**src/rtl/stopwatch_lap.sv**
```systemverilog
// rtl/stopwatch_lap.sv - mm:ss:cc up/down stopwatch with debounced keys and a circular lap buffer
module stopwatch_lap #(
    parameter int TICK_DIV  = 500000,
    parameter int DEBOUNCE  = 1000000,
    parameter int LAP_DEPTH = 4
) (
    input  logic                               clk,
    input  logic                               reset,
    input  logic                               key_start_pause,
    input  logic                               key_lap,
    input  logic                               key_clear,
    input  logic                               key_mode,
    input  logic [23:0]                        preset_bcd,
    output logic [23:0]                        disp_bcd,
    output logic [1:0]                         state,
    output logic                               down_mode,
    output logic                               alarm,
    output logic [$clog2(LAP_DEPTH+1)-1:0]     lap_count
);

    localparam int PW = (LAP_DEPTH > 1) ? $clog2(LAP_DEPTH) : 1;
    localparam int CW = $clog2(LAP_DEPTH + 1);
    localparam int TW = (TICK_DIV > 1) ? $clog2(TICK_DIV) : 1;
    localparam int DW = $clog2(DEBOUNCE + 1);

    typedef enum logic [1:0] {
        S_IDLE  = 2'b00,
        S_RUN   = 2'b01,
        S_PAUSE = 2'b10,
        S_DONE  = 2'b11
    } st_t;

    // key order in all 4-bit key vectors: 0 start/pause, 1 lap, 2 clear, 3 mode
    logic [3:0]    raw, sync1, sync2, lvl, press;
    logic [DW-1:0] db_cnt [4];

    st_t           st, st_n;
    logic [23:0]   count, count_n, count_t;
    logic [23:0]   frozen, frozen_n, disp_n;
    logic          split, split_n, recall, recall_n, down_n, lap_we, tick;
    logic [PW-1:0] ridx, ridx_n, wr_ptr, wr_ptr_n, rd_addr;
    logic [CW-1:0] lap_count_n;
    logic [TW-1:0] psc, psc_n;
    logic [23:0]   lap_mem [LAP_DEPTH];
    logic          start_e, clear_e, lap_e, mode_e;

    assign raw   = {key_mode, key_clear, key_lap, key_start_pause};
    assign state = st;

    // Presses resolved by priority so only the strongest key of a cycle acts
    assign start_e = press[0];
    assign clear_e = press[2] & ~press[0];
    assign lap_e   = press[1] & ~press[0] & ~press[2];
    assign mode_e  = press[3] & ~(|press[2:0]);

    // One BCD step of the whole mm:ss:cc value; ss tens rolls at 5, every other digit at 9
    function automatic logic [23:0] bcd_step(input logic [23:0] v, input logic down);
        logic [23:0] r;
        logic        c;
        logic [3:0]  d, lim;
        r = v;
        c = 1'b1;
        for (int i = 0; i < 6; i++) begin
            d   = v[i*4 +: 4];
            lim = (i == 3) ? 4'd5 : 4'd9;
            if (c) begin
                if (!down) begin
                    if (d >= lim) d = 4'd0;
                    else begin
                        d = d + 4'd1;
                        c = 1'b0;
                    end
                end else begin
                    if (d == 4'd0) d = lim;
                    else begin
                        d = d - 4'd1;
                        c = 1'b0;
                    end
                end
            end
            r[i*4 +: 4] = d;
        end
        return r;
    endfunction

    // Synchronise each key, accept a new level after DEBOUNCE equal samples, pulse on accepted press
    always_ff @(posedge clk) begin
        if (reset) begin
            sync1 <= '1;
            sync2 <= '1;
            lvl   <= '1;
            press <= '0;
            for (int i = 0; i < 4; i++) db_cnt[i] <= '0;
        end else begin
            sync1 <= raw;
            sync2 <= sync1;
            for (int i = 0; i < 4; i++) begin
                press[i] <= 1'b0;
                if (sync2[i] == lvl[i]) begin
                    db_cnt[i] <= '0;
                end else if (db_cnt[i] == DW'(DEBOUNCE - 1)) begin
                    db_cnt[i] <= '0;
                    lvl[i]    <= sync2[i];
                    press[i]  <= ~sync2[i];
                end else begin
                    db_cnt[i] <= db_cnt[i] + DW'(1);
                end
            end
        end
    end

    // Next-state decode: tick applied first, then the winning press for the current state
    always_comb begin
        tick        = (st == S_RUN) && (psc == TW'(TICK_DIV - 1));
        count_t     = tick ? bcd_step(count, down_mode) : count;
        st_n        = st;
        count_n     = count;
        frozen_n    = frozen;
        split_n     = split;
        recall_n    = recall;
        ridx_n      = ridx;
        down_n      = down_mode;
        lap_we      = 1'b0;
        wr_ptr_n    = wr_ptr;
        lap_count_n = lap_count;
        psc_n       = '0;
        case (st)
            S_IDLE: begin
                if (start_e) begin
                    if (!down_mode) begin
                        count_n = '0;
                        st_n    = S_RUN;
                    end else if (preset_bcd != '0) begin
                        count_n = preset_bcd;
                        st_n    = S_RUN;
                    end
                end else if (mode_e) begin
                    down_n = ~down_mode;
                end
            end
            S_RUN: begin
                count_n = count_t;
                psc_n   = tick ? '0 : psc + TW'(1);
                if (tick && down_mode && (count_t == '0)) begin
                    st_n    = S_DONE;
                    split_n = 1'b0;
                    psc_n   = '0;
                end else if (start_e) begin
                    st_n    = S_PAUSE;
                    split_n = 1'b0;
                    psc_n   = '0;
                end else if (lap_e) begin
                    // the stored and frozen value is the count before this cycle's tick
                    lap_we   = 1'b1;
                    wr_ptr_n = wr_ptr + PW'(1);
                    if (lap_count != CW'(LAP_DEPTH)) lap_count_n = lap_count + CW'(1);
                    split_n  = 1'b1;
                    frozen_n = count;
                end
            end
            S_PAUSE: begin
                if (start_e) begin
                    st_n     = S_RUN;
                    recall_n = 1'b0;
                end else if (clear_e) begin
                    st_n     = S_IDLE;
                    count_n  = '0;
                    recall_n = 1'b0;
                    split_n  = 1'b0;
                end else if (lap_e && (lap_count != '0)) begin
                    if (!recall) begin
                        recall_n = 1'b1;
                        ridx_n   = '0;
                    end else if (CW'(ridx) + CW'(1) == lap_count) begin
                        recall_n = 1'b0;
                    end else begin
                        ridx_n = ridx + PW'(1);
                    end
                end
            end
            S_DONE: begin
                if (clear_e) begin
                    st_n    = S_IDLE;
                    count_n = '0;
                end
            end
            default: st_n = S_IDLE;
        endcase
        // once the buffer has wrapped, the oldest entry sits at the write pointer
        rd_addr = ((lap_count == CW'(LAP_DEPTH)) ? wr_ptr : '0) + ridx_n;
        disp_n  = recall_n ? lap_mem[rd_addr] : (split_n ? frozen_n : count_n);
    end

    // State, count, display and lap buffer registers
    always_ff @(posedge clk) begin
        if (reset) begin
            st        <= S_IDLE;
            count     <= '0;
            frozen    <= '0;
            split     <= 1'b0;
            recall    <= 1'b0;
            ridx      <= '0;
            down_mode <= 1'b0;
            wr_ptr    <= '0;
            lap_count <= '0;
            psc       <= '0;
            disp_bcd  <= '0;
            alarm     <= 1'b0;
            for (int i = 0; i < LAP_DEPTH; i++) lap_mem[i] <= '0;
        end else begin
            st        <= st_n;
            count     <= count_n;
            frozen    <= frozen_n;
            split     <= split_n;
            recall    <= recall_n;
            ridx      <= ridx_n;
            down_mode <= down_n;
            wr_ptr    <= wr_ptr_n;
            lap_count <= lap_count_n;
            psc       <= psc_n;
            disp_bcd  <= disp_n;
            alarm     <= (st_n == S_DONE);
            if (lap_we) lap_mem[wr_ptr] <= count;
        end
    end

endmodule
```
**config.mk**
```make
export PLATFORM = asap7
export DESIGN_NAME = stopwatch_lap
export DESIGN_NICKNAME = d
export VERILOG_FILES = /design/src/rtl/stopwatch_lap.sv
export SDC_FILE = /design/constraint.sdc
export NUM_CORES = 1
export LEC_CHECK = 0
export ABC_AREA = 1
export BUFFER_PORTS_ARGS = -buffer_cell BUFx4_ASAP7_75t_R
export CAP_MARGIN = 10
export CORE_ASPECT_RATIO = 0.75
export CORE_MARGIN = 1.5
export CORE_UTILIZATION = 45
export CORNER = BC
export DETAILED_ROUTE_END_ITERATION = 12
export GPL_ROUTABILITY_DRIVEN = 1
export HOLD_SLACK_MARGIN = 2.0
export PLACE_DENSITY_LB_ADDON = 0.12
export SLEW_MARGIN = 20
export SYNTH_ARGS = -nofsm -noshare
export SYNTH_HDL_FRONTEND = slang
export SYNTH_SLANG_ARGS = --single-unit
```
**constraint.sdc**
```tcl
# times in ps, capacitances in fF
create_clock -name clk -period 350 [get_ports clk]
set_clock_uncertainty 10 [all_clocks]
set_input_delay 17.5 -clock clk [delete_from_list [all_inputs] [get_ports clk]]
set_output_delay 17.5 -clock clk [all_outputs]
set_load 0.5 [all_outputs]
```
**asap7_excerpts/config.mk**
```make
# Some lines of asap7/config.mk
# A value set with ?= is a default, which the design's own settings replace.
export DONT_USE_CELLS          = *x1p*_ASAP7* *xp*_ASAP7*
export DONT_USE_CELLS          += SDF* ICG*
export PLACE_DENSITY ?= 0.60
export MIN_ROUTING_LAYER       ?= M2
export MIN_CLK_ROUTING_LAYER   ?= M4
export MAX_ROUTING_LAYER       ?= M7
```
**asap7_excerpts/tech.lef**
```lef
# Some lines of asap7/lef/asap7_tech_1x_201209.lef
LAYER M1
  TYPE ROUTING ;
  DIRECTION VERTICAL ;
  PITCH 0.036 ;
  WIDTH 0.018 ;
END M1
LAYER M2
  TYPE ROUTING ;
  DIRECTION HORIZONTAL ;
  WIDTH 0.018 ;
  PITCH 0.045 0.036 ;
END M2
LAYER M3
  TYPE ROUTING ;
  DIRECTION VERTICAL ;
  PITCH 0.036 ;
  WIDTH 0.018 ;
END M3
LAYER M4
  TYPE ROUTING ;
  DIRECTION HORIZONTAL ;
  PITCH 0.048 ;
  WIDTH 0.024 ;
END M4
LAYER M5
  TYPE ROUTING ;
  DIRECTION VERTICAL ;
  PITCH 0.048 ;
  WIDTH 0.024 ;
END M5
LAYER M6
  TYPE ROUTING ;
  DIRECTION HORIZONTAL ;
  PITCH 0.064 ;
  WIDTH 0.032 ;
END M6
LAYER M7
  TYPE ROUTING ;
  DIRECTION VERTICAL ;
  PITCH 0.064 ;
  WIDTH 0.032 ;
  TYPE ROUTING ;
  DIRECTION VERTICAL ;
END M7
# Some lines of asap7/lef/asap7sc7p5t_28_R_1x_220121a.lef
SITE asap7sc7p5t
  CLASS CORE ;
  SIZE 0.054 BY 0.270 ;
END asap7sc7p5t
```
**asap7_excerpts/setRC.tcl**
```tcl
# Some lines of asap7/setRC.tcl
# kohm/um and fF/um, for estimates until the routed wires are extracted.
set_layer_rc -layer M2 -resistance 4.62311E-02 -capacitance 1.84542E-01
set_layer_rc -layer M3 -resistance 3.63251E-02 -capacitance 1.53955E-01
set_layer_rc -layer M4 -resistance 2.03083E-02 -capacitance 1.89434E-01
set_layer_rc -layer M5 -resistance 1.93005E-02 -capacitance 1.71593E-01
set_layer_rc -layer M6 -resistance 1.18619E-02 -capacitance 1.76146E-01
set_layer_rc -layer M7 -resistance 1.25311E-02 -capacitance 1.47030E-01
set_wire_rc -signal -resistance 3.23151E-02 -capacitance 1.73323E-01
set_wire_rc -clock -resistance 5.13971E-02 -capacitance 1.44549E-01
```
**asap7_excerpts/cells.lib**
```liberty
/* Excerpt of the cell library that the flow read, with its values unchanged. Cells: for some kinds
   of gate, the type with the most instances after synthesis (run 1). Some cells of the worst setup
   path after layout (run 1) are included. Delay tables are given for some arcs of that path, cut to
   the rows and columns near its slews and loads. The other tables are samples, cut to their first
   index points. Units and nominal conditions, the same in each file, are given once. Other cells,
   attributes and tables are omitted. */
/* asap7/lib/NLDM/asap7sc7p5t_AO_RVT_FF_nldm_211120.lib.gz */
library (asap7sc7p5t_AO_RVT_FF_nldm_211120) {
  delay_model : table_lookup;
  capacitive_load_unit (1,ff);
  leakage_power_unit : "1pW";
  time_unit : "1ps";
  voltage_unit : "1V";
  input_threshold_pct_fall : 50;
  input_threshold_pct_rise : 50;
  nom_temperature : 0;
  nom_voltage : 0.77;
  output_threshold_pct_fall : 50;
  output_threshold_pct_rise : 50;
  slew_lower_threshold_pct_fall : 10;
  slew_lower_threshold_pct_rise : 10;
  slew_upper_threshold_pct_fall : 90;
  slew_upper_threshold_pct_rise : 90;
  operating_conditions (PVT_0P77V_0C) {
    process : 1;
    temperature : 0;
    voltage : 0.77;
  }
  lu_table_template (delay_template_7x7_x1) {
    variable_1 : input_net_transition;
    variable_2 : total_output_net_capacitance;
  }
  cell (AOI21x1_ASAP7_75t_R) {
    area : 0.11664;
    pin (Y) {
      direction : output;
      function : "(!A1 * !B) + (!A2 * !B)";
      timing () {
        related_pin : "A2";
        timing_sense : negative_unate;
        timing_type : combinational;
        cell_fall (delay_template_7x7_x1) {
          index_1 ("10, 20");
          index_2 ("0.36, 0.72, 1.44");
          values ( \
            "6.09042, 6.92913, 8.51255", \
            "7.27869, 8.257, 10.0469" \
          );
        }
      }
    }
    pin (A1) {
      direction : input;
      capacitance : 1.23979;
    }
    pin (A2) {
      direction : input;
      capacitance : 1.08977;
    }
    pin (B) {
      direction : input;
      capacitance : 1.24162;
    }
  }
}
/* asap7/lib/NLDM/asap7sc7p5t_INVBUF_RVT_FF_nldm_220122.lib.gz */
library (asap7sc7p5t_INVBUF_RVT_FF_nldm_211120) {
  lu_table_template (delay_template_7x7_x1) {
    variable_1 : input_net_transition;
    variable_2 : total_output_net_capacitance;
  }
  cell (BUFx3_ASAP7_75t_R) {
    area : 0.08748;
    pin (Y) {
      direction : output;
      function : "A";
      timing () {
        related_pin : "A";
        timing_sense : positive_unate;
        timing_type : combinational;
        cell_fall (delay_template_7x7_x1) {
          index_1 ("5, 10, 20, 40");
          index_2 ("1.44, 2.88, 5.76");
          values ( \
            "12.1753, 13.7857, 16.5021", \
            "13.7892, 15.4008, 18.1104", \
            "16.8735, 18.4813, 21.196", \
            "21.4569, 23.1935, 26.0286" \
          );
        }
      }
    }
    pin (A) {
      direction : input;
      capacitance : 0.693513;
    }
  }
  cell (INVx1_ASAP7_75t_R) {
    area : 0.04374;
    leakage_power () {
      value : 32.6162;
    }
    pin (Y) {
      direction : output;
      function : "!A";
    }
    pin (A) {
      direction : input;
      capacitance : 0.683716;
    }
  }
}
/* asap7/lib/NLDM/asap7sc7p5t_OA_RVT_FF_nldm_211120.lib.gz */
library (asap7sc7p5t_OA_RVT_FF_nldm_211120) {
  lu_table_template (delay_template_7x7_x1) {
    variable_1 : input_net_transition;
    variable_2 : total_output_net_capacitance;
  }
  cell (OAI21x1_ASAP7_75t_R) {
    area : 0.11664;
    leakage_power () {
      value : 91.5746;
    }
    pin (Y) {
      direction : output;
      function : "(!A1 * !A2) + (!B)";
      timing () {
        related_pin : "A1";
        timing_sense : negative_unate;
        timing_type : combinational;
        cell_rise (delay_template_7x7_x1) {
          index_1 ("5, 10, 20");
          index_2 ("0.72, 1.44");
          values ( \
            "7.6241, 9.54004", \
            "9.12952, 11.0154", \
            "11.6419, 13.9745" \
          );
        }
      }
    }
    pin (A1) {
      direction : input;
      capacitance : 1.23921;
    }
    pin (A2) {
      direction : input;
      capacitance : 1.07892;
    }
    pin (B) {
      direction : input;
      capacitance : 1.37889;
    }
  }
}
/* asap7/lib/NLDM/asap7sc7p5t_SIMPLE_RVT_FF_nldm_211120.lib.gz */
library (asap7sc7p5t_SIMPLE_RVT_FF_nldm_250407) {
  lu_table_template (delay_template_7x7) {
    variable_1 : input_net_transition;
    variable_2 : total_output_net_capacitance;
  }
  cell (NAND2x1_ASAP7_75t_R) {
    area : 0.08748;
    cell_leakage_power : 73.0228;
    leakage_power () {
      value : 73.0228;
    }
    pin (Y) {
      direction : output;
      function : "(!A) + (!B)";
    }
    pin (A) {
      direction : input;
      capacitance : 1.07898;
    }
    pin (B) {
      direction : input;
      capacitance : 1.08055;
    }
  }
  cell (NAND3x2_ASAP7_75t_R) {
    area : 0.2916;
    pin (Y) {
      direction : output;
      function : "(!A) + (!B) + (!C)";
      timing () {
        related_pin : "C";
        timing_sense : negative_unate;
        timing_type : combinational;
        cell_fall (delay_template_7x7) {
          index_1 ("5, 10");
          index_2 ("2.88, 5.76, 11.52");
          values ( \
            "8.50302, 11.4155, 17.1614", \
            "9.36532, 12.3017, 18.0638" \
          );
        }
      }
    }
    pin (A) {
      direction : input;
      capacitance : 2.8911;
    }
    pin (B) {
      direction : input;
      capacitance : 2.82094;
    }
    pin (C) {
      direction : input;
      capacitance : 2.6173;
    }
  }
  cell (NOR2x2_ASAP7_75t_R) {
    area : 0.1458;
    pin (Y) {
      direction : output;
      function : "(!A * !B)";
      timing () {
        related_pin : "B";
        timing_sense : negative_unate;
        timing_type : combinational;
        cell_rise (delay_template_7x7) {
          index_1 ("5, 10, 20");
          index_2 ("2.88, 5.76, 11.52");
          values ( \
            "8.06951, 11.8775, 19.3542", \
            "9.57951, 13.4041, 20.9057", \
            "12.0381, 16.54, 24.08" \
          );
        }
      }
    }
    pin (A) {
      direction : input;
      capacitance : 2.10831;
    }
    pin (B) {
      direction : input;
      capacitance : 2.22658;
    }
  }
}
/* asap7/lib/NLDM/asap7sc7p5t_SEQ_RVT_FF_nldm_220123.lib */
library (asap7sc7p5t_SEQ_RVT_FF_nldm_220123) {
  power_lut_template (passive_power_template_7x1) {
    variable_1 : input_transition_time;
  }
  cell (DFFHQNx1_ASAP7_75t_R) {
    area : 0.2916;
    leakage_power () {
      value : 150.698;
    }
    pin (QN) {
      direction : output;
      function : "IQN";
    }
    pin (CLK) {
      direction : input;
      capacitance : 0.52201;
      internal_power () {
        when : "(!D * !QN)";
        fall_power (passive_power_template_7x1) {
          index_1 ("5, 10, 20");
          values ( \
            "0.729938, 0.724046, 0.718802" \
          );
        }
      }
    }
    pin (D) {
      direction : input;
      capacitance : 0.62135;
    }
    ff (IQN,IQNN) {
      clocked_on : "CLK";
      next_state : "!D";
    }
  }
}
```
Word-level counts from Yosys, hierarchy flattened. Memories as Yosys holds them, arrays and structs flattened. Cells that the tools add are included.

Flip-flop bits (word level): 120. Memory bits (writable): 176. Input bits: 30. Logic and storage cells: 280. Memories kept: 2.

Memories: lap_mem (words 4, bits a word 24, rd ports 1, clocked after memory_dff 0, write ports 4, RTL line 44) `logic [23:0] lap_mem [LAP_DEPTH];`; db_cnt (words 4, bits a word 20, rd ports 4, clocked after memory_dff 0, write ports 4, RTL line 35) `logic [DW-1:0] db_cnt [4];`.

Add/sub/neg operators: 22. $lt $le $gt $ge: 6. Equal/unequal tests: 16. Muxes and demuxes: 150. Bitwise operators: 34. Reduce and logical (&&, ||, !) cells: 28.

Operator list (number): $mux W24 (13); $mux W20 (12); $pmux W24 S4 (1); $mux W4 (23); $mux W1 (84); $add A20 B1 Y20 const B (4); $eq A20 B20 Y1 const B (4); $mux W2 (15); $add A4 B1 Y4 const B (6); $logic_not A24 Y1 (1); $logic_not A4 Y1 (6); $reduce_bool A24 Y1 (1); $reduce_or A24 Y1 (1); $sub A4 B1 Y4 const B (6); $ge A4 B4 Y1 const B (5); $add A19 B1 Y19 const B (1); $eq A19 B19 Y1 const B (1); $not A1 Y1 (18); $reduce_or A3 Y1 (5); $or A1 B1 Y1 (12); $pmux W2 S4 (1); $reduce_and A2 Y1 (4); $eq A2 B2 Y1 const B (3); $reduce_and A5 Y1 (1); 18 further kinds (28).

Logic depth before layout (Yosys ltp). Gate-level depths: netlist (run 1).

Word-level depth: 18. Mapped depth: 21.

Least setup slack after synthesis (run 1). OpenSTA, ideal clock, no wires.

Path type: register to register. Start point: reg psc[0]. End point: mem lap_mem[0][13]. Arrival time: 347.7 ps. Required time: 326.2 ps. Path slack: -21.5 ps. Stages on the path, launching flop included: 18. Period minus slack after synthesis: 371.5 ps. Cell sequence: DFFHQNx1 -> NOR2x2 -> NAND2x2 -> INVx1 -> NAND2x1 -> NOR3x2 -> NAND2x2 -> NOR2x2 -> NAND2x2 -> NAND2x1 -> OAI21x1 -> INVx2 -> NAND3x1 -> OAI21x1 -> NOR2x2 -> NAND3x2 -> BUFx3 -> OAI22x1.

RTL lines: from (decl) (RTL line 43) `logic [TW-1:0] psc, psc_n;`; from (signal assigned) (RTL line 220) `psc <= psc_n;`; to (decl) (RTL line 44).

Worst setup path after layout (run 1).
Start point: reg count[10]. End point: reg disp_bcd[20].

Longest elaborated chain between the ends: 14.

Ends and longest elaborated chain: from (decl) (RTL line 38) `logic [23:0] count, count_n, count_t;`; from (signal assigned) (RTL line 212) `count <= count_n;`; $ge A4 B4 Y1 or $logic_not A4 Y1 (tied branches) (RTL line 68, 74); $mux W1 (on tied branches) (RTL line 68, 74); $mux W1 (RTL line 67) `if (!down) begin`; $mux W1 (3 in a row) (RTL line 66) `if (c) begin`; $mux W4 (RTL line 66); $mux W24 * (RTL line 115) `count_t = tick ? bcd_step(count, down_mode) : count;`; $logic_not A24 Y1 (RTL line 144) `if (tick && down_mode && (count_t == '0)) begin`; $logic_and A1 B1 Y1 (RTL line 144); $mux W1 or $mux W24 (tied branches) (RTL line 144); $pmux W1 S2 or $mux W24 (tied branches) (RTL line 127) `case (st)`; $mux W24 * (2 in a row) (RTL line 191) `disp_n = recall_n ? lap_mem[rd_addr] : (split_n ? frozen_n : count_n);`; to (signal assigned) (RTL line 221) `disp_bcd <= disp_n;`; to (decl) (RTL line 14) `output logic [23:0] disp_bcd,`.

Mark *: on every way between the ends. The rest lies on a longest branch, timed or not. A chain may end at the register's enable or synchronous reset.

The excerpt's cells in the synthesized netlist (run 1).
Instances and area: NAND2x1 (number 460, total area 40.241 sq um); INVx1 (number 340, total area 14.872 sq um); DFFHQNx1 (number 296, total area 86.314 sq um); OAI21x1 (number 167, total area 19.479 sq um); AOI21x1 (number 83, total area 9.681 sq um); BUFx3 (number 27, total area 2.362 sq um); NOR2x2 (number 9, total area 1.312 sq um); NAND3x2 (number 6, total area 1.750 sq um); other types (34) (number 778, total area 81.998 sq um); total (number 2166, total area 258.008 sq um).

Cell delays on the worst setup path of the routed design (run 1). With extracted wires. A load is pins plus wire; the timer also models wire resistance, so a delay can differ from the table's value at that load.

Path type: register to register. Launch clock arrival: 68.6 ps.

Arcs: DFFHQNx1 (arc CLK -> QN, edge in and out rise -> fall, wire delay to the input 0.0 ps, slew at the input 16.1 ps, fanout 2, output load 2.07 fF, arc delay 41.4 ps, output arrival 110.1 ps); NAND3x1 (arc C -> Y, edge in and out fall -> rise, wire delay to the input 0.1 ps, slew at the input 21.1 ps, fanout 5, output load 7.13 fF, arc delay 32.7 ps, output arrival 143.0 ps); NAND2x1 (arc B -> Y, edge in and out rise -> fall, wire delay to the input 2.5 ps, slew at the input 55.3 ps, fanout 2, output load 1.92 fF, arc delay 15.1 ps, output arrival 160.5 ps); NOR2x1 (arc B -> Y, edge in and out fall -> rise, wire delay to the input 0.1 ps, slew at the input 21.1 ps, fanout 2, output load 2.21 fF, arc delay 14.4 ps, output arrival 175.1 ps); NOR2x1 (arc B -> Y, edge in and out rise -> fall, wire delay to the input 0.1 ps, slew at the input 19.3 ps, fanout 1, output load 2.28 fF, arc delay 13.6 ps, output arrival 188.8 ps); NOR2x2 (arc B -> Y, edge in and out fall -> rise, wire delay to the input 0.2 ps, slew at the input 17.1 ps, fanout 3, output load 6.17 fF, arc delay 15.7 ps, output arrival 204.7 ps); BUFx6f (arc A -> Y, edge in and out rise -> rise, wire delay to the input 1.1 ps, slew at the input 24.0 ps, fanout 1, output load 3.20 fF, arc delay 16.0 ps, output arrival 221.8 ps); NAND3x2 (arc C -> Y, edge in and out rise -> fall, wire delay to the input 0.7 ps, slew at the input 7.5 ps, fanout 4, output load 4.83 fF, arc delay 10.8 ps, output arrival 233.3 ps); BUFx3 (arc A -> Y, edge in and out fall -> fall, wire delay to the input 0.3 ps, slew at the input 16.2 ps, fanout 1, output load 1.26 fF, arc delay 15.5 ps, output arrival 249.0 ps); OAI21x1 (arc A1 -> Y, edge in and out fall -> rise, wire delay to the input 0.1 ps, slew at the input 5.8 ps, fanout 1, output load 1.15 fF, arc delay 9.0 ps, output arrival 258.0 ps); NOR2x1 (arc A -> Y, edge in and out rise -> fall, wire delay to the input 0.1 ps, slew at the input 12.8 ps, fanout 1, output load 1.25 fF, arc delay 10.5 ps, output arrival 268.6 ps); NAND2x1 (arc B -> Y, edge in and out fall -> rise, wire delay to the input 0.1 ps, slew at the input 11.6 ps, fanout 1, output load 2.23 fF, arc delay 12.4 ps, output arrival 281.2 ps); NOR3x1 (arc C -> Y, edge in and out rise -> fall, wire delay to the input 0.5 ps, slew at the input 19.1 ps, fanout 2, output load 2.77 fF, arc delay 18.9 ps, output arrival 300.6 ps); AOI21x1 (arc A2 -> Y, edge in and out fall -> rise, wire delay to the input 0.5 ps, slew at the input 23.5 ps, fanout 5, output load 6.23 fF, arc delay 25.7 ps, output arrival 326.8 ps); BUFx3 (arc A -> Y, edge in and out rise -> rise, wire delay to the input 0.7 ps, slew at the input 43.3 ps, fanout 4, output load 5.86 fF, arc delay 24.2 ps, output arrival 351.7 ps); BUFx6f (arc A -> Y, edge in and out rise -> rise, wire delay to the input 0.9 ps, slew at the input 16.3 ps, fanout 6, output load 6.96 fF, arc delay 16.2 ps, output arrival 368.9 ps); NAND2x1 (arc B -> Y, edge in and out rise -> fall, wire delay to the input 1.0 ps, slew at the input 11.5 ps, fanout 1, output load 1.34 fF, arc delay 8.0 ps, output arrival 377.9 ps); NAND2x1 (arc B -> Y, edge in and out fall -> rise, wire delay to the input 0.1 ps, slew at the input 14.1 ps, fanout 2, output load 1.88 fF, arc delay 12.4 ps, output arrival 390.3 ps); AOI21x1 (arc A2 -> Y, edge in and out rise -> fall, wire delay to the input 0.1 ps, slew at the input 16.5 ps, fanout 1, output load 1.21 fF, arc delay 8.9 ps, output arrival 399.4 ps); AOI21x1 (arc A2 -> Y, edge in and out fall -> rise, wire delay to the input 0.1 ps, slew at the input 23.8 ps, fanout 1, output load 0.72 fF, arc delay 11.1 ps, output arrival 410.6 ps).

Arrival time: 410.6 ps. Required time: 394.0 ps. Path slack: -16.7 ps.

==> results.py, run 1 <==
metrics = {
    "synthesis": {
        "seq_area_frac_synth_pct": 33.5,
        "synth_compound_area_share_pct": 21.3,
        "synth_cell_types": 42,
        "synthAdderAreaFrac_pct": 0,
        "synth_simple_gate_area_share_pct": 34.1,
        "syn-num-nets": 2196,
        "syn-cell-area_um2": 258,
        "synth_xor_area_share_pct": 1.06,
        "synth_comb_area_leader": "simple AND/OR/NAND/NOR gates",
        "synth_seq_cells": 296,
        "syn_area_per_cell_um2": 0.119,
        "netlist_instances": 2166,
        "ys.warnings.count": 1,
        "async_flop_share_pct": 0,
        "ys.flop_type": "DFFHQNx1",
    },
    "route": {
        "vias_per_cell": 6.88,
        "postRouteAntennaNets": 0,
        "wl_m4_um": 483,
        "drt_first_pass_iters": 4,
        "drt_iter0_drc": 305,
        "route.m3.wl_mm": 2.58,
        "routedLengthm2_mm": 2.59,
        "num_vias": 18514,
        "wl_per_cell_um": 2.15,
        "drc": 0,
        "wirelength_mm": 5.77,
    },
    "floorplan": {
        "die_x_um": 30.6,
        "dieArea_um2": 727,
        "pin_count": 61,
        "start_util_pct": 45.6,
        "coreArea_um2": 566,
        "die_h_um": 23.7,
        "fp-row-count": 76,
    },
    "timing": {
        "finalWorstSetupSlack_ps": -16.7,
        "finalCritPeriodShare_pct": 105,
        "slew_viol_final": 0,
        "setup_viol": 136,
        "slew_headroom_pct": 64.6,
        "hold_viol": 0,
        "finalCriticalPeriod_ps": 367,
        "max_freq_mhz": 2730,
        "grt_setup_unrepaired": "yes",
        "tightestPinTransition_ps": 113,
    },
    "worst_setup_path": {
        "crit_path_end_kind": "flip-flop",
        "start_kind": "flip-flop",
        "reg2reg_slack_ps": -17,
        "crit_path_cell_trace": "NAND3x1 > NAND2x1 > NOR2x1 > NOR2x1 > NOR2x2 > BUFx6f > NAND3x2 > BUFx3 > OAI21x1 > NOR2x1 > NAND2x1 > NOR3x1 > AOI21x1 > BUFx3 > BUFx6f > NAND2x1 > NAND2x1 > AOI21x1 > AOI21x1",
        "max_stage_delay_ps": 41,
        "path_class": "flip-flop to flip-flop",
        "cp_data_required_time_ps": 394,
        "worst_path_most_repeated_cell": "NAND2x1",
        "cp_max_fo": 6,
        "crit_arrival_ps": 411,
        "cp_slowest_cell": "DFFHQNx1",
    },
    "clocking": {
        "root_buffer": "BUFx8",
        "cts_tree": "built",
        "clk_pin_slew_ps": 16,
        "cts_buffers": 17,
        "numClockSinks": 296,
        "clk_latency_ps": 70,
        "htree_levels": 1,
        "cts.path.max_buffers": 3,
    },
    "placed_design": {
        "place_inst": 2531,
        "dpl.hpwl_mm": 4.42,
        "detailedPlace.worstSlack_ps": -15.3,
        "dpl_cell_area_um2": 282,
        "gp_congestion": 0.601,
        "port_buffers": 60,
    },
    "grt": {
        "grt_overflow": 0,
        "grt_first_pass_wirelength_mm": 8.91,
        "grt_max_degree": 52,
        "grt_usage_pct": 9.48,
        "first_global_vias": 16793,
    },
    "status": {
        "violations": "negative setup slack",
        "status": "finished with violations",
    },
    "hold_path": {
        "hp-class": "input pin to flip-flop",
    },
    "layout": {
        "layout_commonest_cell": "NAND2x1",
        "final_cells": 2690,
        "final_cell_mix": "431 x NAND2x1, 338 x INVx1, 294 x DFFHQNx1, 218 x BUFx3, 167 x OAI21x1",
        "drive_gt1_share_pct": 28.7,
        "insertedDiodeCount": 0,
        "nets": 2518,
        "n_fill_cell": 2996,
        "area_growth_syn_to_layout_pct": 17.6,
        "fin_util_pct": 53.6,
        "final_cell_area_um2": 303,
    },
    "job": {
        "cap_violations": 0,
    },
    "power": {
        "power_uw": 2380,
        "peakVddDrop_mv": 4.79,
        "p_per_area_mw_per_mm2": 7840,
        "power_leakage_uw": 0.221,
    },
}
-- timing repair --
action | 4_1_cts | 5_1_grt
hold buffers | 71 | 0
resized for setup | 57 | 25
setup buffers | 34 | 16
hold endpoints to repair | 63 | 0
cloned | 8 | 1
pin swaps | 57 | 56
setup endpoints to repair | 145 | 150
-- through the flow --
| step | TNS, ps | hold slack (ps) |
|---|---|---|
| after CTS | -931 | 2.08 |
| final | -1082 | 4.66 |
| after global placement | -793 | 20.7 |
| after global routing | -2871 | 3.44 |
| after detailed placement | -1197 | 20.7 |
| after floorplan | -1627 | 12.1 |
-- layer usage --
metal,vias to the layer above,share of wire (%),global-route usage (%)
M5,2,2.0,1.12
M4,94,8.4,2.06
M7,-,0,0
M3,802,45,17.9
M6,0,0.017,0
M1,7502,-,-
M2,10114,45,25.1
-- kinds of logic (layout without fill, tap and decap cells) --
family                    after synthesis  in the layout
and+or+nand+nor                       923            924
AOI/OAI and AO/OA                     465            465
buffers and inverters                 465            797
DFF                                   296            296
xor gates and xnor gates               17             17
-- cell type report --
| type | count | area [um2] | area share (%) |
|---|---|---|---|
| Inverter | 354 | 15.9 | 5.24 |
| Sequential cell | 296 | 86.3 | 28.4 |
| Timing Repair Buffer | 412 | 39.9 | 13.2 |
| Tap cell | 191 | 5.57 | 1.84 |
| Timing Repair inverter | 1 | 0.0729 | 0.0240 |
| Clock buffer | 24 | 6.39 | 2.10 |
| Clock inverter | 6 | 0.875 | 0.288 |
| Multi-Input combinational cell | 1406 | 148 | 48.9 |
-- flip-flops by register name, indices dropped and copies added (netlist names), 2 cells and up --
signal	flops
state	2
wr_ptr	2
ridx	2
db_cnt	80
sync2	4
press	4
lvl	4
sync1	4
lap_count	3
count	24
psc	19
frozen	24
lap_mem	96
disp_bcd	24
-- path summary, 6_finish.rpt --
kind | cells after the start | start | to
min reg2reg | 1 | sync1[2] | sync2[2]
min | 6 | key_mode | sync1[3]
max reg2reg | 19 | count[10] | disp_bcd[20]
max | 19 | count[10] | disp_bcd[20]
-- report_power, final --
| group | switching, uW | leakage, uW | internal [uW] |
|---|---|---|---|
| Sequential | 1.78 | 0.0485 | 1270 |
| Clock | 486 | 0.00688 | 525 |
| Combinational | 50.2 | 0.166 | 41.7 |
-- worst max-delay path: cells and delay by family (launching register included) --
family          cells  cell delay, ps
simple gates       11             165
buf+inv             4              72
flops               1              41
compound gates      4              55
-- synthesized netlist by cell type (13+ instances only) --
cell / n / share of area (%)
NAND2x2: 26 / 1.5
NOR2x1: 139 / 4.7
NAND3x1: 30 / 1.9
BUFx3: 27 / 0.92
AO21x1: 54 / 1.8
OAI21x1: 167 / 7.5
OAI22x1: 72 / 4.1
INVx1: 340 / 5.8
AOI22x1: 14 / 0.79
AND2x2: 88 / 3.0
AND5x1: 13 / 0.59
OA21x2: 55 / 2.2
NAND2x1: 460 / 16
AOI21x1: 83 / 3.8
AND3x1: 108 / 3.7
BUFx2: 64 / 1.8
DFFHQNx1: 296 / 33
Note: power is estimated with default switching activity, not from simulation.
==> run 2, diff against run 1 <==
BUFFER_PORTS_ARGS = -buffer_cell BUFx3_ASAP7_75t_R   (was -buffer_cell BUFx4_ASAP7_75t_R)
==> run 2 against run 1 <==
Sequential share of layout area about the same. First-iteration DRC count decreased by 23%. Worst hold slack improved by 0.61 ps. Cell count about the same. Total power increased by 2.5%. Largest power group unchanged. Setup slack improved by 1.6 ps. Sequential cell count unchanged. Clock power increased by 6%. Global-route usage increased by 0.16 points. The flow still finishes with violations (negative setup slack). Count of clock-buffer cells in the layout unchanged. Die area unchanged.
==> results.py, run 2 (same netlist as run 1, synthesis figures left out) <==
metrics = {
    "placed_design": {
        "dpl.hpwl_mm": 4.47,
        "port_buffers": 60,
        "dpl_cell_area_um2": 282,
        "gp_congestion": 0.617,
    },
    "timing": {
        "grt_setup_unrepaired": "yes",
        "slew_headroom_pct": 69.6,
        "slew_viol_final": 0,
        "final.setup.tns_ps": -1328,
        "hold_viol": 0,
        "tightestPinTransition_ps": 97.1,
        "finalCritPeriodShare_pct": 104,
        "finalCriticalPeriod_ps": 365,
        "setup_viol": 144,
        "finalWorstSetupSlack_ps": -15.1,
        "max_freq_mhz": 2740,
    },
    "floorplan": {
        "dieArea_um2": 727,
        "start_util_pct": 45.6,
        "pin_count": 61,
        "die_x_um": 30.6,
        "die_h_um": 23.7,
        "fp-row-count": 76,
        "coreArea_um2": 566,
    },
    "power": {
        "power_uw": 2440,
        "power_leakage_uw": 0.221,
        "peakVddDrop_mv": 5.28,
        "p_per_area_mw_per_mm2": 8040,
    },
    "route": {
        "drt_iter0_drc": 236,
        "postRouteAntennaNets": 0,
        "num_vias": 18465,
        "drc": 0,
        "wirelength_mm": 5.88,
        "drt_first_pass_iters": 4,
        "wl_per_cell_um": 2.19,
        "vias_per_cell": 6.87,
    },
    "grt": {
        "grt_first_pass_wirelength_mm": 9.05,
        "first_global_vias": 16979,
        "grt_max_degree": 28,
        "grt_overflow": 0,
        "grt_usage_pct": 9.64,
    },
    "layout": {
        "n_fill_cell": 3015,
        "nets": 2517,
        "drive_gt1_share_pct": 29.0,
        "layout_commonest_cell": "NAND2x1",
        "final_cell_mix": "426 x NAND2x1, 337 x INVx1, 293 x DFFHQNx1, 268 x BUFx3, 167 x OAI21x1",
        "area_growth_syn_to_layout_pct": 17.6,
        "final_cell_area_um2": 303,
        "largestRegisters": "lap_mem x96, db_cnt x80",
        "insertedDiodeCount": 0,
        "largest-register": "lap_mem",
        "largest_reg_flops": 96,
    },
    "worst_setup_path": {
        "cp_slowest_cell": "DFFHQNx1",
        "crit_path_cell_trace": "NOR2x2 > NAND2x2 > BUFx6f > NOR2x2 > NAND2x2 > NOR2x2 > BUFx6f > NAND3x1 > NAND2x1 > NAND2x1 > NOR2x1 > NAND3x1 > NOR3x1 > AOI21x1 > NAND2x1 > OAI21x1 > BUFx6f > NAND2x2 > OAI21x1",
        "critPathBufInv": 3,
        "cp_data_required_time_ps": 394,
        "crit_arrival_ps": 409,
        "path_class": "flip-flop to flip-flop",
        "crit_family": "simple AND/OR/NAND/NOR gates",
        "crit_path_end_kind": "flip-flop",
        "cp_max_fo": 7,
        "max_stage_delay_ps": 45,
        "start_kind": "flip-flop",
    },
    "clocking": {
        "cts_tree": "built",
        "htree_levels": 1,
        "cts_buffers": 17,
        "cts.path.max_buffers": 3,
        "clk_pin_slew_ps": 16,
        "numClockSinks": 296,
        "root_buffer": "BUFx8",
        "clk_latency_ps": 70,
    },
    "status": {
        "violations": "negative setup slack",
        "status": "finished with violations",
    },
    "hold_path": {
        "hp-class": "input pin to flip-flop",
    },
    "job": {
        "cap_violations": 0,
    },
}
run 2: cell count changes in the layout (fill, tap and decap cells not counted), sizes merged:
cell,change
NAND3,-1
run 2: stage by stage:
| stage | util (%) | hold WS (ps) | cells | setup WS (ps) |
|---|---|---|---|---|
| global route | 53.6 | 3.86 | 2689 | -28.5 |
| CTS | 53.0 | 2.49 | 2672 | -13.3 |
| floorplan | - | 12.1 | 2166 | -18.2 |
| global placement | 49.8 | 20.5 | 2534 | -19.0 |
| finish | 53.6 | 5.27 | 2689 | -15.1 |
| detailed placement | 49.8 | 20.7 | 2534 | -19.0 |
run 2: where the power goes:
part | leakage (uW) | internal (uW) | switching (uW)
clock network | 0.00753 | 585 | 487
registers | 0.0486 | 1270 | 1.81
logic | 0.165 | 41.3 | 51.6
run 2: final cells by class:
cell class / instances / area [um2] / share of cell area (%)
inverters: 354 / 15.9 / 5.25
multi-input cells: 1405 / 149 / 49.0
repair inverters: 1 / 0.0583 / 0.0192
clock inverters: 6 / 0.831 / 0.274
clock buffers: 24 / 7.03 / 2.32
flip-flops and latches: 296 / 86.4 / 28.5
well taps: 191 / 5.57 / 1.84
repair buffers: 412 / 38.9 / 12.8
run 2: final timing paths:
check | cells past startpoint | startpoint | slack, ps | to
max reg2reg | 19 | psc[1] | -15 | lap_mem[3][1]
max | 19 | psc[1] | -15 | lap_mem[3][1]
min reg2reg | 1 | sync1[3] | 17 | sync2[3]
min | 5 | reset | 5 | ridx[0]
run 2: what timing repair did:
| action | in CTS | in global routing |
|---|---|---|
| pin swaps | 46 | 69 |
| hold endpoints to repair | 71 | 0 |
| resized for setup | 59 | 31 |
| hold buffers | 79 | 0 |
| setup buffers | 20 | 16 |
| gates cloned | 9 | 3 |
| endpoints found under the setup margin | 146 | 147 |
run 2: worst register-to-register path: cells and delay by family, from the launching register on:
kind                   cells  stage delay [ps]
AO/OA/AOI/OAI              3               58
AND/OR/NAND/NOR           13              178
buffers and inverters      3               58
flip-flops                 1               45
run 2: metal layers:
metal	GRT usage (%)	part of all wire (%)	up-vias	wire, um
M7	0	0	-	0
M6	0	0	0	0
M5	1.55	2.5	0	145
M4	2.71	9.3	112	549
M1	-	-	7497	-
M3	17.9	44	814	2610
M2	25.0	44	10042	2570
==> run 3, diff against run 2 <==
CORE_MARGIN = 1   (was 1.5)
CTS_CLUSTER_DIAMETER = 40   (was default)
==> run 3 against run 2 <==
The run still ends with negative setup slack unresolved. Critical path depth rose by 1. Sequential cell count stayed put. Via count down 0.36%. Combinational power is 1% higher. Die area fell by 7.3%. Highest routed layer unchanged. Design area down 0.61%. Global-route usage is 0.67 points higher. Critical endpoint is now disp_bcd[7]. Register-to-register slack better by 8 ps. Non-clock buffer count is 17 lower. Utilization fell by 0.33 points. Cell count down 0.63%.
==> results.py, run 3 (same netlist as run 1, synthesis figures left out) <==
metrics = {
    "route": {
        "wl_per_cell_um": 2.17,
        "vias_per_cell": 6.89,
        "postRouteAntennaNets": 0,
        "drc": 0,
        "wl_m4_um": 451,
        "route.m3.wl_mm": 2.59,
        "routedLengthm2_mm": 2.65,
        "num_vias": 18399,
        "drt_iter0_drc": 230,
        "drt_first_pass_iters": 4,
        "wirelength_mm": 5.80,
    },
    "power": {
        "p_seq_share_pct": 51.3,
        "peakVddDrop_mv": 5.88,
        "swShare_pct": 21.5,
        "power_leakage_uw": 0.218,
        "internal_power_uw": 1950,
        "pwr-share-clk_pct": 44.9,
        "p_per_area_mw_per_mm2": 8250,
        "combPwrFrac_pct": 3.8,
        "p_sw_uw": 534,
    },
    "placed_design": {
        "gp_congestion": 0.598,
        "place_inst": 2527,
        "detailedPlace.worstSlack_ps": -9.76,
        "port_buffers": 60,
        "dpl.hpwl_mm": 4.39,
        "dpl_cell_area_um2": 281,
    },
    "layout": {
        "final_cell_area_um2": 302,
        "insertedDiodeCount": 0,
        "area_growth_syn_to_layout_pct": 16.9,
        "largestRegisters": "lap_mem x96, db_cnt x80",
        "final_cells": 2672,
        "nets": 2500,
        "register_area_um2": 86.4,
        "multi_input_area_um2": 148,
        "drive_gt1_share_pct": 28.1,
        "final_cell_mix": "435 x NAND2x1, 337 x INVx1, 292 x DFFHQNx1, 253 x BUFx3, 167 x OAI21x1",
        "layout_commonest_cell": "NAND2x1",
        "n_fill_cell": 2978,
        "largest-register": "lap_mem",
        "largest_reg_flops": 96,
    },
    "grt": {
        "grt_overflow": 0,
        "first_global_vias": 16700,
        "grt_max_degree": 33,
        "grt_usage_pct": 10.3,
        "grt_first_pass_wirelength_mm": 8.92,
    },
    "worst_setup_path": {
        "cp-startpoint": "psc[9]",
        "path_class": "flip-flop to flip-flop",
        "r2r-end": "disp_bcd[7]",
        "crit_arrival_ps": 403,
        "cp_data_required_time_ps": 396,
        "reg2reg_from": "psc[9]",
        "crit_path_end_kind": "flip-flop",
        "start_kind": "flip-flop",
        "reg2reg_slack_ps": -7,
        "cp_max_fo": 7,
        "ff2ff_path_depth": 20,
    },
    "job": {
        "cap_violations": 0,
    },
    "timing": {
        "finalCriticalPeriod_ps": 357,
        "final.setup.tns_ps": -319,
        "hold_viol": 0,
        "slew_viol_final": 0,
        "tightestPinTransition_ps": 96.7,
        "slew_headroom_pct": 69.8,
        "setup_viol": 102,
        "grt_setup_unrepaired": "yes",
        "finalWorstSetupSlack_ps": -7.15,
        "max_freq_mhz": 2800,
        "finalCritPeriodShare_pct": 102,
    },
    "hold_path": {
        "whs_endpoint": "count[13]",
        "min_from": "preset_bcd[13]",
        "min_path_cells": 7,
        "hp-class": "input pin to flip-flop",
    },
    "clocking": {
        "clk_latency_ps": 71,
        "clk_pin_slew_ps": 18,
        "numClockSinks": 296,
        "cts_buffers": 17,
        "htree_levels": 1,
        "root_buffer": "BUFx8",
        "cts.path.max_buffers": 3,
        "cts_tree": "built",
    },
    "status": {
        "violations": "negative setup slack",
        "status": "finished with violations",
    },
    "floorplan": {
        "die_h_um": 22.7,
        "coreArea_um2": 566,
        "dieArea_um2": 674,
        "die_x_um": 29.6,
        "start_util_pct": 45.6,
        "fp-row-count": 76,
        "pin_count": 61,
    },
}
==> run 3: cell types whose count changed in the layout (fill, tap and decap cells not counted), moves of 2 or more <==
cell,delta
BUFx6f,-9
BUFx2,+6
NAND3x2,-3
NAND3x1,+3
NAND2x2,-9
NAND2x1,+9
BUFx4f,-5
BUFx3,-15
BUFx12f,+2
BUFx10,+3
BUFx4,+2
==> run 3: cell type report <==
| type | instances | share of cell area, % |
|---|---|---|
| timing repair inverter | 1 | 0.0242 |
| timing repair buffer | 395 | 12.4 |
| multi-input combinational | 1405 | 49.0 |
| clock inverter | 3 | 0.198 |
| tap | 191 | 1.85 |
| inverter | 354 | 5.27 |
| sequential | 296 | 28.6 |
| clock buffer | 27 | 2.56 |
==> run 3: metrics by stage <==
step / hold WS (ps) / power [uW] / utilization (%)
after detailed placement: 20.6 / 1390 / 49.6
final: 6.89 / 2490 / 53.3
after global placement: 20.4 / 1390 / 49.6
after CTS: 2.18 / 2500 / 52.9
after floorplan: 12.1 / 1370 / -
after global routing: 3.07 / 2540 / 53.3
==> run 3: routing by layer <==
metal / vias to the layer above / global-route usage, % / share of wire (%)
M3: 795 / 19.3 / 45
M4: 94 / 1.92 / 7.8
M7: - / 0 / 0
M1: 7465 / - / -
M5: 0 / 1.25 / 1.8
M2: 10045 / 27.7 / 46
M6: 0 / 0 / 0
==> run 3: worst max-delay path, stage by stage, from the launching register on <==
cell and delay (ps):
DFFHQNx1 41, NAND2x1 16, INVx1 11, NAND2x1 10, NOR2x1 11, NAND3x1 17, NOR2x2 23, BUFx3 21
AOI21x1 10, AOI21x1 11, NAND2x1 17, NOR2x1 14, NAND2x1 13, NOR2x2 11, AOI21x1 17, BUFx6f 20
BUFx12f 16, NAND2x1 11, NAND2x1 13, AOI21x1 9, AOI21x1 11
==> run 3: power by group through the flow <==
stage	combinational [uW]	sequential, uW	clock (uW)
floorplan	52.9	1320	0
global placement	68.5	1320	0
detailed placement	68.5	1320	0
CTS	91.4	1280	1130
global route	97.9	1270	1170
finish	94.3	1280	1120
==> run 3: how the worst max path moves through the flow <==
| stage | end | depth (start not counted) |
|---|---|---|
| after floorplan | lap_mem[0][6] | 17 |
| after global placement | lap_mem[3][8] | 18 |
| after detailed placement | lap_mem[3][9] | 18 |
| after CTS | lap_mem[3][2] | 19 |
| after global routing | disp_bcd[7] | 20 |
| final | disp_bcd[7] | 20 |
==> run 3: what timing repair did <==
action | 4_1_cts | 5_1_grt
cloned | 7 | 6
hold buffers | 82 | 0
pin swaps | 56 | 22
endpoints found under the setup margin | 128 | 149
setup buffers | 16 | 4
gates resized for setup | 53 | 27
endpoints found under the hold margin | 72 | 0
